Note: the PDK is modified. The flow below ran on IHP SG13G2 with a modified .lib file, in which the cells' delays, pin capacitances and power were randomly rescaled. The results are therefore not those of the original IHP SG13G2. The other PDK files (.lef, .gds, wire RC) are unchanged.

--- config.mk ---
export PLATFORM = ihp-sg13g2
export DESIGN_NAME = wb_retire_trace
export DESIGN_NICKNAME = d
export VERILOG_FILES = /design/src/rtl/wb_retire_trace.sv
export SDC_FILE = /design/constraint.sdc
export NUM_CORES = 2
export LEC_CHECK = 0
export ABC_CLOCK_PERIOD_IN_PS = 1600
export BUFFER_PORTS_ARGS = -buffer_cell sg13g2_buf_2
export CAP_MARGIN = 20
export CORE_MARGIN = 25
export CORE_UTILIZATION = 60
export DETAILED_ROUTE_END_ITERATION = 7
export GPL_TIMING_DRIVEN = 0
export LIB_FILES = /design/modified/sg13g2_stdcell_typ_1p20V_25C.lib
export PLACE_DENSITY = 0.84
export SLEW_MARGIN = 5
export SYNTH_ARGS = -nofsm -noshare
export SYNTH_HDL_FRONTEND = slang
export SYNTH_SLANG_ARGS = --single-unit
--- constraint.sdc ---
create_clock -name iw_clk -period 1.6 [get_ports iw_clk]
set_clock_uncertainty 0.15 [all_clocks]
set_input_delay 0.16 -clock iw_clk [delete_from_list [all_inputs] [get_ports iw_clk]]
set_output_delay 0.16 -clock iw_clk [all_outputs]
set_load 0.03 [all_outputs]
--- src/rtl/wb_retire_trace.sv ---
// Retirement trace FIFO behind WB: captures retiring records, drains them over valid/ready, and counts drops on overflow.
// Optional per-record cycle stamp is enabled with `define WB_TRACE_STAMP_EN.
module wb_retire_trace #(
  parameter int PC_W    = 24,
  parameter int INSTR_W = 24,
  parameter int DATA_W  = 24,
  parameter int GP_W    = 4,
  parameter int DEPTH   = 16,
  parameter int DROP_W  = 8
) (
  input  logic                     iw_clk,
  input  logic                     iw_rst_n,
  input  logic                     iw_wb_valid,
  input  logic [PC_W-1:0]          iw_wb_pc,
  input  logic [INSTR_W-1:0]       iw_wb_instr,
  input  logic                     iw_wb_gp_we,
  input  logic [GP_W-1:0]          iw_wb_tgt_gp,
  input  logic [DATA_W-1:0]        iw_wb_result,
  input  logic                     iw_clr,
  output logic                     ow_tr_valid,
  input  logic                     iw_tr_ready,
  output logic [PC_W-1:0]          ow_tr_pc,
  output logic [INSTR_W-1:0]       ow_tr_instr,
  output logic                     ow_tr_gp_we,
  output logic [GP_W-1:0]          ow_tr_tgt_gp,
  output logic [DATA_W-1:0]        ow_tr_result,
`ifdef WB_TRACE_STAMP_EN
  output logic [31:0]              ow_tr_stamp,
`endif
  output logic [$clog2(DEPTH):0]   ow_count,
  output logic                     ow_overflow,
  output logic [DROP_W-1:0]        ow_drops
);

  localparam int AW = $clog2(DEPTH);
  localparam int CW = AW + 1;
`ifdef WB_TRACE_STAMP_EN
  localparam int REC_W = PC_W + INSTR_W + 1 + GP_W + DATA_W + 32;
`else
  localparam int REC_W = PC_W + INSTR_W + 1 + GP_W + DATA_W;
`endif

  logic [REC_W-1:0]  mem_q [DEPTH];
  logic [AW-1:0]     wr_ptr_q, wr_ptr_d, rd_ptr_q, rd_ptr_d;
  logic [CW-1:0]     count_q, count_d;
  logic              overflow_q, overflow_d;
  logic [DROP_W-1:0] drops_q, drops_d;
  logic              valid_q, valid_d;
  logic [REC_W-1:0]  head_q, head_d;
  logic [REC_W-1:0]  wb_rec_s;
  logic              push_s, pop_s, drop_s;

`ifdef WB_TRACE_STAMP_EN
  logic [31:0] stamp_q, stamp_d;

  always_comb begin
    stamp_d = stamp_q + 32'd1;
  end

  // Free-running stamp; deliberately untouched by iw_clr.
  always_ff @(posedge iw_clk or negedge iw_rst_n) begin
    if (!iw_rst_n) begin
      stamp_q <= 32'd0;
    end else begin
      stamp_q <= stamp_d;
    end
  end

  assign wb_rec_s = {iw_wb_pc, iw_wb_instr, iw_wb_gp_we, iw_wb_tgt_gp, iw_wb_result, stamp_q};
  assign {ow_tr_pc, ow_tr_instr, ow_tr_gp_we, ow_tr_tgt_gp, ow_tr_result, ow_tr_stamp} = head_q;
`else
  assign wb_rec_s = {iw_wb_pc, iw_wb_instr, iw_wb_gp_we, iw_wb_tgt_gp, iw_wb_result};
  assign {ow_tr_pc, ow_tr_instr, ow_tr_gp_we, ow_tr_tgt_gp, ow_tr_result} = head_q;
`endif

  assign ow_tr_valid = valid_q;
  assign ow_count    = count_q;
  assign ow_overflow = overflow_q;
  assign ow_drops    = drops_q;

  always_comb begin
    pop_s      = valid_q && iw_tr_ready;
    push_s     = iw_wb_valid && ((count_q < CW'(DEPTH)) || pop_s);
    drop_s     = iw_wb_valid && !push_s;
    wr_ptr_d   = wr_ptr_q;
    rd_ptr_d   = rd_ptr_q;
    count_d    = count_q;
    overflow_d = overflow_q;
    drops_d    = drops_q;
    if (iw_clr) begin
      wr_ptr_d   = '0;
      rd_ptr_d   = '0;
      count_d    = '0;
      overflow_d = 1'b0;
      drops_d    = '0;
    end else begin
      if (push_s) begin
        wr_ptr_d = wr_ptr_q + AW'(1);
      end else begin
        wr_ptr_d = wr_ptr_q;
      end
      if (pop_s) begin
        rd_ptr_d = rd_ptr_q + AW'(1);
      end else begin
        rd_ptr_d = rd_ptr_q;
      end
      case ({push_s, pop_s})
        2'b10:   count_d = count_q + CW'(1);
        2'b01:   count_d = count_q - CW'(1);
        default: count_d = count_q;
      endcase
      if (drop_s) begin
        overflow_d = 1'b1;
        if (drops_q != '1) begin
          drops_d = drops_q + DROP_W'(1);
        end else begin
          drops_d = drops_q;
        end
      end else begin
        overflow_d = overflow_q;
        drops_d    = drops_q;
      end
    end
  end

  // The head register is the next head: the incoming record when it lands at the read slot, else RAM.
  always_comb begin
    valid_d = (count_d != '0);
    if (!iw_clr && push_s && (rd_ptr_d == wr_ptr_q)) begin
      head_d = wb_rec_s;
    end else if (count_d != '0) begin
      head_d = mem_q[rd_ptr_d];
    end else begin
      head_d = head_q;
    end
  end

  // Record storage; contents need no reset.
  always_ff @(posedge iw_clk) begin
    if (push_s && !iw_clr) begin
      mem_q[wr_ptr_q] <= wb_rec_s;
    end
  end

  // Control state and registered head record.
  always_ff @(posedge iw_clk or negedge iw_rst_n) begin
    if (!iw_rst_n) begin
      wr_ptr_q   <= '0;
      rd_ptr_q   <= '0;
      count_q    <= '0;
      overflow_q <= 1'b0;
      drops_q    <= '0;
      valid_q    <= 1'b0;
      head_q     <= '0;
    end else begin
      wr_ptr_q   <= wr_ptr_d;
      rd_ptr_q   <= rd_ptr_d;
      count_q    <= count_d;
      overflow_q <= overflow_d;
      drops_q    <= drops_d;
      valid_q    <= valid_d;
      head_q     <= head_d;
    end
  end

endmodule
--- ihp-sg13g2_excerpts/config.mk ---
# Excerpt of ihp-sg13g2/config.mk
# The design's config.mk overrides what is set with ?=.
export DONT_USE_CELLS += \
sg13g2_lgcp_1 \
sg13g2_sighold \
sg13g2_slgcp_1 \
sg13g2_dfrbp_2
export CORE_MARGIN ?= 17.5
export PLACE_DENSITY ?= 0.65
export MIN_ROUTING_LAYER    ?= Metal2
export MAX_ROUTING_LAYER    ?= Metal5
--- ihp-sg13g2_excerpts/tech.lef ---
# Excerpt of ihp-sg13g2/lef/sg13g2_tech.lef
LAYER Metal1
  TYPE ROUTING ;
  DIRECTION HORIZONTAL ;
  PITCH 0.42 ;
  WIDTH 0.16 ;
END Metal1
LAYER Metal2
  TYPE ROUTING ;
  DIRECTION VERTICAL ;
  PITCH 0.48 ;
  WIDTH 0.20 ;
END Metal2
LAYER Metal3
  TYPE ROUTING ;
  DIRECTION HORIZONTAL ;
  PITCH 0.42 ;
  WIDTH 0.20 ;
END Metal3
LAYER Metal4
  TYPE ROUTING ;
  DIRECTION VERTICAL ;
  PITCH 0.48 ;
  WIDTH 0.20 ;
END Metal4
LAYER Metal5
  TYPE ROUTING ;
  DIRECTION HORIZONTAL ;
  PITCH 0.42 ;
  WIDTH 0.20 ;
END Metal5
# Excerpt of ihp-sg13g2/lef/sg13g2_stdcell.lef
SITE CoreSite
  CLASS CORE ;
  SIZE 0.48 BY 3.78 ;
END CoreSite
--- ihp-sg13g2_excerpts/setRC.tcl ---
# Excerpt of ihp-sg13g2/setRC.tcl
# kohm/um and pF/um, for estimates until the routed wires are extracted.
set_layer_rc -layer Metal2 -resistance 2.53519E-03 -capacitance 1.69121E-04
set_layer_rc -layer Metal3 -resistance 1.54329E-03 -capacitance 1.82832E-04
set_layer_rc -layer Metal4 -resistance 6.31424E-04 -capacitance 1.66454E-04
set_layer_rc -layer Metal5 -resistance 6.84051E-04 -capacitance 8.57431E-05
set_wire_rc -signal -resistance 2.07259E-03 -capacitance 1.73072E-04
set_wire_rc -clock -resistance 2.48603E-03 -capacitance 1.44812E-04
--- ihp-sg13g2_excerpts/modified/cells.lib ---
/* modified .lib: these are not the original PDK's values */
/* Excerpt of the modified library that the flow read. It holds, for a selection of cell families,
   the type with the most instances after synthesis. It also covers part of the worst setup path
   after synthesis. Some of that path's arcs have their delay table, with only the index points near
   the path's slews and loads. Where several tables fit an arc's edges, the slowest sets its delay;
   tables that set no delay on this path are left out. The other tables are samples, cut to their
   first index points. Everything else is left out. */
/* /design/modified/sg13g2_stdcell_typ_1p20V_25C.lib (modified) */
library (sg13g2_stdcell_typ_1p20V_25C) {
  delay_model : table_lookup;
  capacitive_load_unit (1,pf);
  leakage_power_unit : "1pW";
  time_unit : "1ns";
  voltage_unit : "1V";
  nom_voltage : 1.2;
  power_lut_template (POWER_7x7ds1) {
    variable_1 : input_transition_time;
    variable_2 : total_output_net_capacitance;
  }
  lu_table_template (TIMING_DELAY_7x7ds1) {
    variable_1 : input_net_transition;
    variable_2 : total_output_net_capacitance;
  }
  power_lut_template (passive_POWER_7x1ds1) {
    variable_1 : input_transition_time;
  }
  cell (sg13g2_a22oi_1) {
    area : 10.8486;
    cell_leakage_power : 166.638;
    pin (Y) {
      direction : "output";
      function : "!((A1*A2)+(B1*B2))";
      timing () {
        related_pin : "A1";
        timing_sense : negative_unate;
        timing_type : combinational;
        cell_rise (TIMING_DELAY_7x7ds1) {
          index_1 ("0.0186, 0.0966");
          index_2 ("0.001, 0.0234, 0.039");
          values ( \
            "0.0551568, 0.189261, 0.281256", \
            "0.0836686, 0.223233, 0.315608" \
          );
        }
      }
    }
    pin (A1) {
      direction : "input";
      capacitance : 0.00310361;
    }
    pin (A2) {
      direction : "input";
      capacitance : 0.00309569;
    }
    pin (B1) {
      direction : "input";
      capacitance : 0.00303787;
    }
    pin (B2) {
      direction : "input";
      capacitance : 0.00301539;
    }
  }
  cell (sg13g2_and2_1) {
    area : 9.072;
    pin (X) {
      direction : "output";
      function : "(A*B)";
      timing () {
        related_pin : "A";
        timing_sense : positive_unate;
        timing_type : combinational;
        cell_rise (TIMING_DELAY_7x7ds1) {
          index_1 ("0.0186, 0.0966");
          index_2 ("0.001, 0.0234");
          values ( \
            "0.0702754, 0.143187", \
            "0.104396, 0.17834" \
          );
        }
      }
    }
    pin (A) {
      direction : "input";
      capacitance : 0.00249171;
    }
    pin (B) {
      direction : "input";
      capacitance : 0.0024854;
    }
  }
  cell (sg13g2_and3_1) {
    area : 12.7008;
    cell_leakage_power : 259.592;
    pin (X) {
      direction : "output";
      function : "(A*B*C)";
    }
    pin (A) {
      direction : "input";
      capacitance : 0.00248501;
    }
    pin (B) {
      direction : "input";
      capacitance : 0.00246412;
    }
    pin (C) {
      direction : "input";
      capacitance : 0.00247203;
    }
  }
  cell (sg13g2_buf_1) {
    area : 7.2576;
    cell_leakage_power : 218.428;
    pin (X) {
      direction : "output";
      function : "A";
      internal_power () {
        related_pin : "A";
        rise_power (POWER_7x7ds1) {
          index_1 ("0.0186, 0.0966, 0.174");
          index_2 ("0.001, 0.0234");
          values ( \
            "0.00520012, 0.00557322", \
            "0.00495318, 0.00525899", \
            "0.00498775, 0.00521209" \
          );
        }
      }
    }
    pin (A) {
      direction : "input";
      capacitance : 0.00321401;
    }
  }
  cell (sg13g2_buf_8) {
    area : 23.5872;
    pin (X) {
      direction : "output";
      function : "A";
      timing () {
        related_pin : "A";
        timing_sense : positive_unate;
        timing_type : combinational;
        cell_rise (TIMING_DELAY_7x7ds1) {
          index_1 ("0.0186, 0.0966, 0.174, 0.3294");
          index_2 ("0.001, 0.1872");
          values ( \
            "0.0391093, 0.0900977", \
            "0.0655749, 0.117387", \
            "0.0827932, 0.135979", \
            "0.107691, 0.164001" \
          );
        }
      }
    }
    pin (A) {
      direction : "input";
      capacitance : 0.0121634;
    }
  }
  cell (sg13g2_dfrbpq_1) {
    area : 48.9888;
    cell_leakage_power : 684.091;
    pin (Q) {
      direction : "output";
      function : "IQ";
      timing () {
        related_pin : "CLK";
        timing_sense : non_unate;
        timing_type : rising_edge;
        cell_rise (TIMING_DELAY_7x7ds1) {
          index_1 ("0.0186, 0.0966, 0.174");
          index_2 ("0.0234, 0.039, 0.0648, 0.108");
          values ( \
            "0.135149, 0.161572, 0.205413, 0.278333", \
            "0.158418, 0.184912, 0.228534, 0.301503", \
            "0.174003, 0.200489, 0.244105, 0.317051" \
          );
        }
      }
    }
    pin (CLK) {
      direction : "input";
      capacitance : 0.00312974;
      internal_power () {
        rise_power (passive_POWER_7x1ds1) {
          index_1 ("0.0186, 0.0966");
          values ( \
            "0.00961072, 0.00927463" \
          );
        }
      }
    }
    pin (D) {
      direction : "input";
      capacitance : 0.00160417;
    }
    pin (RESET_B) {
      direction : "input";
      capacitance : 0.00574793;
    }
    ff (IQ,IQN) {
      clear : "RESET_B'";
      clocked_on : "CLK";
      next_state : "D";
    }
  }
  cell (sg13g2_inv_1) {
    area : 5.4432;
    cell_leakage_power : 100.805;
    pin (Y) {
      direction : "output";
      function : "!(A)";
    }
    pin (A) {
      direction : "input";
      capacitance : 0.0029248;
    }
  }
  cell (sg13g2_inv_2) {
    area : 7.2576;
    pin (Y) {
      direction : "output";
      function : "!(A)";
      timing () {
        related_pin : "A";
        timing_sense : negative_unate;
        timing_type : combinational;
        cell_rise (TIMING_DELAY_7x7ds1) {
          index_1 ("0.0186, 0.0966, 0.174");
          index_2 ("0.001, 0.0468, 0.078");
          values ( \
            "0.015736, 0.0741858, 0.112243", \
            "0.0296239, 0.11151, 0.151093", \
            "0.0363673, 0.140892, 0.185226" \
          );
        }
      }
    }
    pin (A) {
      direction : "input";
      capacitance : 0.00578838;
    }
  }
  cell (sg13g2_mux2_1) {
    area : 18.144;
    cell_leakage_power : 315.314;
    pin (X) {
      direction : "output";
      function : "(!S*A0)+(S*A1)";
      internal_power () {
        related_pin : "S";
        rise_power (POWER_7x7ds1) {
          index_1 ("0.0186, 0.0966, 0.174");
          index_2 ("0.001, 0.0234");
          values ( \
            "0.00880447, 0.00917365", \
            "0.00871587, 0.00906633", \
            "0.0086856, 0.00896739" \
          );
        }
      }
    }
    pin (A0) {
      direction : "input";
      capacitance : 0.00297519;
    }
    pin (A1) {
      direction : "input";
      capacitance : 0.00308653;
    }
    pin (S) {
      direction : "input";
      capacitance : 0.00540383;
    }
  }
  cell (sg13g2_mux4_1) {
    area : 38.1024;
    pin (X) {
      direction : "output";
      function : "(A0*(!S0*!S1))+(A1*(S0*!S1))+(A2*(!S0*S1))+(A3*(S0*S1))";
      timing () {
        related_pin : "S0";
        timing_sense : negative_unate;
        timing_type : combinational;
        when : "(A2 * !A3 * S1)";
        cell_fall (TIMING_DELAY_7x7ds1) {
          index_1 ("0.0186, 0.0966");
          index_2 ("0.001, 0.0234");
          values ( \
            "0.16561, 0.234412", \
            "0.199264, 0.267946" \
          );
        }
      }
    }
    pin (A0) {
      direction : "input";
      capacitance : 0.00297717;
    }
    pin (A1) {
      direction : "input";
      capacitance : 0.00295292;
    }
    pin (A2) {
      direction : "input";
      capacitance : 0.00297572;
    }
    pin (A3) {
      direction : "input";
      capacitance : 0.00304181;
    }
    pin (S0) {
      direction : "input";
      capacitance : 0.00882619;
    }
    pin (S1) {
      direction : "input";
      capacitance : 0.00536931;
    }
  }
  cell (sg13g2_nand2_1) {
    area : 7.2576;
    cell_leakage_power : 149.492;
    pin (Y) {
      direction : "output";
      function : "!(A*B)";
      timing () {
        related_pin : "A";
        timing_sense : negative_unate;
        timing_type : combinational;
        cell_rise (TIMING_DELAY_7x7ds1) {
          index_1 ("0.0186, 0.0966");
          index_2 ("0.001, 0.0234");
          values ( \
            "0.0215821, 0.0825173", \
            "0.0415203, 0.123037" \
          );
        }
      }
    }
    pin (A) {
      direction : "input";
      capacitance : 0.00317452;
    }
    pin (B) {
      direction : "input";
      capacitance : 0.00327593;
    }
  }
  cell (sg13g2_nor2_1) {
    area : 7.2576;
    cell_leakage_power : 154.238;
    pin (Y) {
      direction : "output";
      function : "!(A+B)";
      timing () {
        related_pin : "A";
        timing_sense : negative_unate;
        timing_type : combinational;
        cell_rise (TIMING_DELAY_7x7ds1) {
          index_1 ("0.0186, 0.0966, 0.174");
          index_2 ("0.001, 0.0234");
          values ( \
            "0.0339778, 0.140063", \
            "0.0531446, 0.165272", \
            "0.0635591, 0.187269" \
          );
        }
      }
    }
    pin (A) {
      direction : "input";
      capacitance : 0.00437858;
    }
    pin (B) {
      direction : "input";
      capacitance : 0.00420345;
    }
  }
  cell (sg13g2_o21ai_1) {
    area : 9.072;
    cell_leakage_power : 284.94;
    pin (Y) {
      direction : "output";
      function : "!((A1+A2)*B1)";
      timing () {
        related_pin : "A2";
        timing_sense : negative_unate;
        timing_type : combinational;
        cell_fall (TIMING_DELAY_7x7ds1) {
          index_1 ("0.0186, 0.0966, 0.174");
          index_2 ("0.001, 0.0234");
          values ( \
            "0.0408953, 0.13902", \
            "0.0650682, 0.175491", \
            "0.0782822, 0.205558" \
          );
        }
      }
    }
    pin (A1) {
      direction : "input";
      capacitance : 0.00374242;
    }
    pin (A2) {
      direction : "input";
      capacitance : 0.00370807;
    }
    pin (B1) {
      direction : "input";
      capacitance : 0.00356269;
    }
  }
  cell (sg13g2_or4_1) {
    area : 14.5152;
    cell_leakage_power : 246.977;
    pin (X) {
      direction : "output";
      function : "(A+B+C+D)";
      timing () {
        related_pin : "A";
        timing_sense : positive_unate;
        timing_type : combinational;
        cell_rise (TIMING_DELAY_7x7ds1) {
          index_1 ("0.0186, 0.0966");
          index_2 ("0.001, 0.0234, 0.039");
          values ( \
            "0.062146, 0.126216, 0.166866", \
            "0.10178, 0.165709, 0.206373" \
          );
        }
      }
    }
    pin (A) {
      direction : "input";
      capacitance : 0.00295015;
    }
    pin (B) {
      direction : "input";
      capacitance : 0.00284675;
    }
    pin (C) {
      direction : "input";
      capacitance : 0.0028094;
    }
    pin (D) {
      direction : "input";
      capacitance : 0.00271581;
    }
  }
  cell (sg13g2_tiehi) {
    area : 7.2576;
    cell_leakage_power : 149.23;
    pin (L_HI) {
      direction : "output";
      function : "1";
    }
  }
  cell (sg13g2_xnor2_1) {
    area : 14.5152;
    cell_leakage_power : 344.738;
    pin (Y) {
      direction : "output";
      function : "!(A^B)";
      timing () {
        related_pin : "A";
        timing_sense : non_unate;
        timing_type : combinational;
        cell_rise (TIMING_DELAY_7x7ds1) {
          index_1 ("0.0186, 0.0966, 0.174");
          index_2 ("0.001, 0.0234");
          values ( \
            "0.0326377, 0.111849", \
            "0.0491627, 0.13115", \
            "0.0594283, 0.14782" \
          );
        }
      }
    }
    pin (A) {
      direction : "input";
      capacitance : 0.00730833;
    }
    pin (B) {
      direction : "input";
      capacitance : 0.0066148;
    }
  }
}
Results with the modified .lib:
Use of the excerpt's cells after synthesis
Cells by type
  mux2_1: count 1536, area of all instances 27869.2 um^2
  dfrbpq_1: count 1332, area of all instances 65253.1 um^2
  mux4_1: count 219, area of all instances 8344.4 um^2
  buf_1: count 172, area of all instances 1248.3 um^2
  o21ai_1: count 134, area of all instances 1215.6 um^2
  nor2_1: count 120, area of all instances 870.9 um^2
  buf_8: count 85, area of all instances 2004.9 um^2
  a22oi_1: count 58, area of all instances 629.2 um^2
  nand2_1: count 53, area of all instances 384.7 um^2
  inv_1: count 29, area of all instances 157.9 um^2
  or4_1: count 17, area of all instances 246.8 um^2
  xnor2_1: count 17, area of all instances 246.8 um^2
  and3_1: count 6, area of all instances 76.2 um^2
  and2_1: count 4, area of all instances 36.3 um^2
  inv_2: count 4, area of all instances 29.0 um^2
  tiehi: count 1, area of all instances 7.3 um^2
  other types (23): count 450, area of all instances 5517.6 um^2
  all cells: count 4237, area of all instances 114138.1 um^2

Slew, load and delay along the worst setup path after synthesis
No wires, ideal clock.
Launch
  path kind: reg2reg
  launch clock arrival: 0.0000 ns
Arcs
  dfrbpq_1: arc CLK->Q, edges rise->rise, input transition 0.0000 ns, fanout 2, load capacitance 0.0424 pF, arc delay 0.1617 ns
  buf_8: arc A->X, edges rise->rise, input transition 0.1092 ns, fanout 7, load capacitance 0.0201 pF, arc delay 0.0737 ns
  and2_1: arc A->X, edges rise->rise, input transition 0.0194 ns, fanout 1, load capacitance 0.0038 pF, arc delay 0.0797 ns
  buf_2: arc A->X, edges rise->rise, input transition 0.0313 ns, fanout 3, load capacitance 0.0160 pF, arc delay 0.0596 ns
  mux2_2: arc S->X, edges rise->fall, input transition 0.0312 ns, fanout 1, load capacitance 0.0120 pF, arc delay 0.1565 ns
  buf_8: arc A->X, edges fall->fall, input transition 0.0425 ns, fanout 5, load capacitance 0.0383 pF, arc delay 0.0614 ns
  inv_2: arc A->Y, edges fall->rise, input transition 0.0214 ns, fanout 1, load capacitance 0.0124 pF, arc delay 0.0309 ns
  buf_8: arc A->X, edges rise->rise, input transition 0.0289 ns, fanout 6, load capacitance 0.0455 pF, arc delay 0.0548 ns
  buf_8: arc A->X, edges rise->rise, input transition 0.0254 ns, fanout 10, load capacitance 0.0580 pF, arc delay 0.0570 ns
  buf_4: arc A->X, edges rise->rise, input transition 0.0295 ns, fanout 10, load capacitance 0.1052 pF, arc delay 0.1124 ns
  mux4_1: arc S0->X, edges rise->fall, input transition 0.0830 ns, fanout 1, load capacitance 0.0035 pF, arc delay 0.2011 ns
  o21ai_1: arc A2->Y, edges fall->rise, input transition 0.0341 ns, fanout 1, load capacitance 0.0039 pF, arc delay 0.0884 ns
  o21ai_1: arc A2->Y, edges rise->fall, input transition 0.0804 ns, fanout 1, load capacitance 0.0030 pF, arc delay 0.0699 ns
  mux2_1: arc A1->X, edges fall->fall, input transition 0.0432 ns, fanout 1, load capacitance 0.0016 pF, arc delay 0.0927 ns
At the end point
  data arrival time: 1.3000 ns
  required time: 1.3766 ns
  path slack: 0.0766 ns

Results with the modified .lib:
==> out/qor.yml <==
global_route:
  grt_overflow_total: 0
  wire_length_of_the_first_global_routing_pass_um: 419200
  grt_antenna_before_repair: 1
  combined_global_route_utilization_of_all_metal_layers_pct: 16.17
  gr-usage-metal2_pct: 38.14
  grt_use_metal3_pct: 24.81
  pin_count_of_the_biggest_net_entering_global_routing: 17
  busiest_layer: "Metal2"
  grt.metal4_usage_pct: 3.198
  first_global_vias: 43880
worst_setup_path:
  cp-endpoint: "head_q[3]"
  critical_path.max_fanout: 8
  reg2reg_slack_ns: -0.41
  ff2ff_path_depth: 13
  cp.required_ns: 1.70
  cp-start-kind: "flip-flop"
  cp_data_arrival_time_ns: 2.11
  rr_startpoint: "ow_tr_valid"
  critPathKind: "reg -> reg"
  worstSetupStartpoint: "ow_tr_valid"
  r2r-end: "head_q[3]"
  end_kind: "flip-flop"
die:
  nWellTaps: 0
  fp.dieW_um: 486.2
  core_um2: 187600
  die_height_um: 486.2
  dieArea_um2: 236300
  floorplan.rows: 114
  io_pins: 174
  initial_core_util_pct: 60.84
routing:
  routedWlPerCell_um: 56.03
  postRouteAntennaNets: 0
  firstDrtPassIters: 5
  route.detailed.vias_per_inst: 7.568
  routed_wl_um: 365000
  detail_route.iter0.violations: 5709
  remaining_drc_errors: 0
  num_vias: 49300
clock_tree:
  clkTransAtPathRegs_ns: 0.02
  worstSkewPairLatency_ns: 0.33
  clock_sink_count: 1332
  cts-buffers-inserted: 216
  htree_num_levels: 5
  cts-root-to-sink-buffers: 4
  cts_root_buffer: "sg13g2_buf_16"
  tritoncts: "built"
final_layout:
  num-nets-final: 6588
  post_layout_nonfiller_instances: 6514
  layout-area-overhead-vs-synth_pct: 33.14
  multi_input_logic_area_um2: 42790
  final_layout_size_suffix_gt1_share_pct: 17.31
  commonest_non_fill_non_tap_cell_in_the_layout: "sg13g2_mux2_1"
  n_fill_cell: 4957
  mostFrequentLayoutCells: "sg13g2_mux2_1 (1535), sg13g2_dfrbpq_1 (1330), sg13g2_tiehi (1232), sg13g2_buf_16 (467), sg13g2_buf_1 (398)"
  sequential_cell_area_um2: 65260
sta:
  fin_hold_ws_ns: 0.06218
  final.setup.worst_slack_ns: -0.4139
  fin_crit_sh_pct: 125.9
  finalSetupViolCount: 1133
  slew_viol_final: 0
  grt_setup_unrepaired: "true"
  max_clock_freq_mhz: 496.6
  finalWorstPathRequiredPeriod_ns: 2.014
  worst_pin_slew_ns: 0.4011
  hold_viol_final: 0
  drv_fanout: 2
  max_slew_margin_pct: 84.00
  setup-tns-final_ns: -123.88
placed_design:
  hpwl_um: 211600
  dpl.cell_count: 5933
  globalplace.congestion: 0.4975
  io_buffers: 95
synth:
  synth.yosys.seq_area_share_pct: 57.17
  synth_top_flop_cell: "sg13g2_dfrbpq_1"
  syn_inst: 4237
  yosys_warnings: 1
  postSynthAreaPerCell_um2: 26.94
  mappedNetlistArea_um2: 114100
  synth.distinct_cells: 39
  synth-seq-cells: 1332
power:
  internal_power_mw: 69.79
  swShare_pct: 24.74
  total_switching_power_mw: 22.95
  p_leak_nw: 8257
  vdd.ir_drop.worst_v: 0.02880
  power.sequential.fraction_pct: 51.0
  power.share.combinational_pct: 14.7
  fraction_of_power_consumed_by_the_clock_network_pct: 34.3
  power_per_cell_area_nw_per_um2: 610.4
  total_power_mw: 92.75
run:
  drv.max_cap_violation_count: 0
worst_hold_path:
  holdCritPathClass: "reg -> reg"
run_status:
  failed_checks: "max-fanout violations, negative setup slack"
  run_status: "complete, but fails checks"
## cell usage after synthesis, types with 3 or more instances
library cell,count,area share [%]
sg13g2_nand2b_1,8,0.064
sg13g2_inv_2,4,0.025
sg13g2_nand4_1,13,0.12
sg13g2_nand3_1,23,0.18
sg13g2_or4_1,17,0.22
sg13g2_and4_1,3,0.038
sg13g2_buf_2,90,0.72
sg13g2_nand2_1,53,0.34
sg13g2_a21o_1,29,0.32
sg13g2_nor3_1,9,0.072
sg13g2_a21oi_1,12,0.095
sg13g2_a22oi_1,58,0.55
sg13g2_xor2_1,6,0.076
sg13g2_nor3_2,8,0.11
sg13g2_nor2_1,120,0.76
sg13g2_dfrbpq_1,1332,57
sg13g2_and3_1,6,0.067
sg13g2_buf_1,172,1.1
sg13g2_mux2_1,1536,24
sg13g2_or2_1,5,0.040
sg13g2_o21ai_1,134,1.1
sg13g2_buf_16,4,0.16
sg13g2_mux4_1,219,7.3
sg13g2_buf_8,85,1.8
sg13g2_or3_1,3,0.033
sg13g2_xnor2_1,17,0.22
sg13g2_buf_4,133,1.7
sg13g2_inv_1,29,0.14
sg13g2_nor2b_1,19,0.15
sg13g2_a221oi_1,36,0.46
sg13g2_nor4_1,41,0.39
sg13g2_and2_1,4,0.032
## kinds of logic (layout without fill, tap and decap cells)
group	after synthesis	after routing	synth area share (%)
AO/OA/AOI/OAI	270	270	2.505
buffers and inverters	517	1561	5.580
XOR/XNOR	23	23	0.2925
flip-flops	1332	1332	57.17
other	1	1234	0.006359
multiplexers	1757	1757	31.76
AND/OR/NAND/NOR	337	337	2.683
## power groups by stage
stage	Combinational [mW]	Sequential (mW)	Clock, mW
2_1_floorplan	6.79	46.9	0
5_1_grt	14.1	47.5	32.5
6_report	13.6	47.3	31.8
3_5_place_dp	10.6	46.9	0
4_1_cts	11.8	46.8	30.6
3_3_place_gp	10.0	46.7	0
## layer usage
layer	routed length, um	vias to the layer above	part of all wire [%]
Metal5	3077	-	0.84
Metal4	58380	259	16
Metal3	138800	4516	38
Metal2	164700	24410	45
Metal1	-	20110	-
## critical path: stages (launching register included)
cell and delay [ns]:
sg13g2_dfrbpq_2 0.15, sg13g2_buf_2 0.07, sg13g2_and4_1 0.14, sg13g2_buf_2 0.08, sg13g2_mux2_2 0.18, sg13g2_buf_8 0.08
sg13g2_buf_16 0.06, sg13g2_buf_16 0.05, sg13g2_buf_8 0.06, sg13g2_buf_8 0.08, sg13g2_nor4_1 0.34, sg13g2_or4_1 0.23
sg13g2_a221oi_1 0.11, sg13g2_a21o_1 0.16
## flip-flops by register name (all words and copies together), names as in the netlist
register and flops:
mem_q 1232, head_q 77, ow_drops 8, ow_count 5
rd_ptr_q 4, wr_ptr_q 4, ow_overflow 1, ow_tr_valid 1
## worst min path at each step
stage	slack, ns	startpoint	cells past startpoint	to
5_1_grt	0.003	iw_wb_result[16]	3	mem_q[9][16]
6_report	0.06	mem_q[8][38]	1	mem_q[8][38]
3_3_place_gp	0.04	mem_q[0][65]	2	mem_q[0][65]
4_1_cts	0.01	iw_tr_ready	7	ow_count[0]
2_1_floorplan	0.03	mem_q[10][65]	2	mem_q[10][65]
3_5_place_dp	0.05	mem_q[0][65]	2	mem_q[0][65]
## area by class of cell
class | instances | share of cell area, %
inverters | 33 | 0.1516
repair buffers | 837 | 10.38
tie cells | 1232 | 5.884
diodes | 2 | 0.007164
plain buffers | 467 | 5.805
multi-input cells | 2387 | 28.16
flip-flops and latches | 1332 | 42.94
clock buffers | 224 | 6.672
## per-stage QoR
stage          cell area [um^2]  setup WS (ns)  util, %
2_1_floorplan            123100        0.07656        -
3_3_place_gp             123900        -0.3202    66.06
3_5_place_dp             126600         -1.219    67.49
4_1_cts                  144700        -0.1471    77.11
5_1_grt                  152000        -0.3699    81.00
6_report                 152000        -0.4139    81.00
## what timing repair did
action | CTS | global route
setup buffers | 103 | 192
resized for setup | 776 | 524
pin swaps | 90 | 99
endpoints found under the hold margin | 843 | 0
hold buffers | 81 | 0
endpoints found under the setup margin | 1190 | 1120
gates cloned | 0 | 0
(Power assumes the default switching activity.)
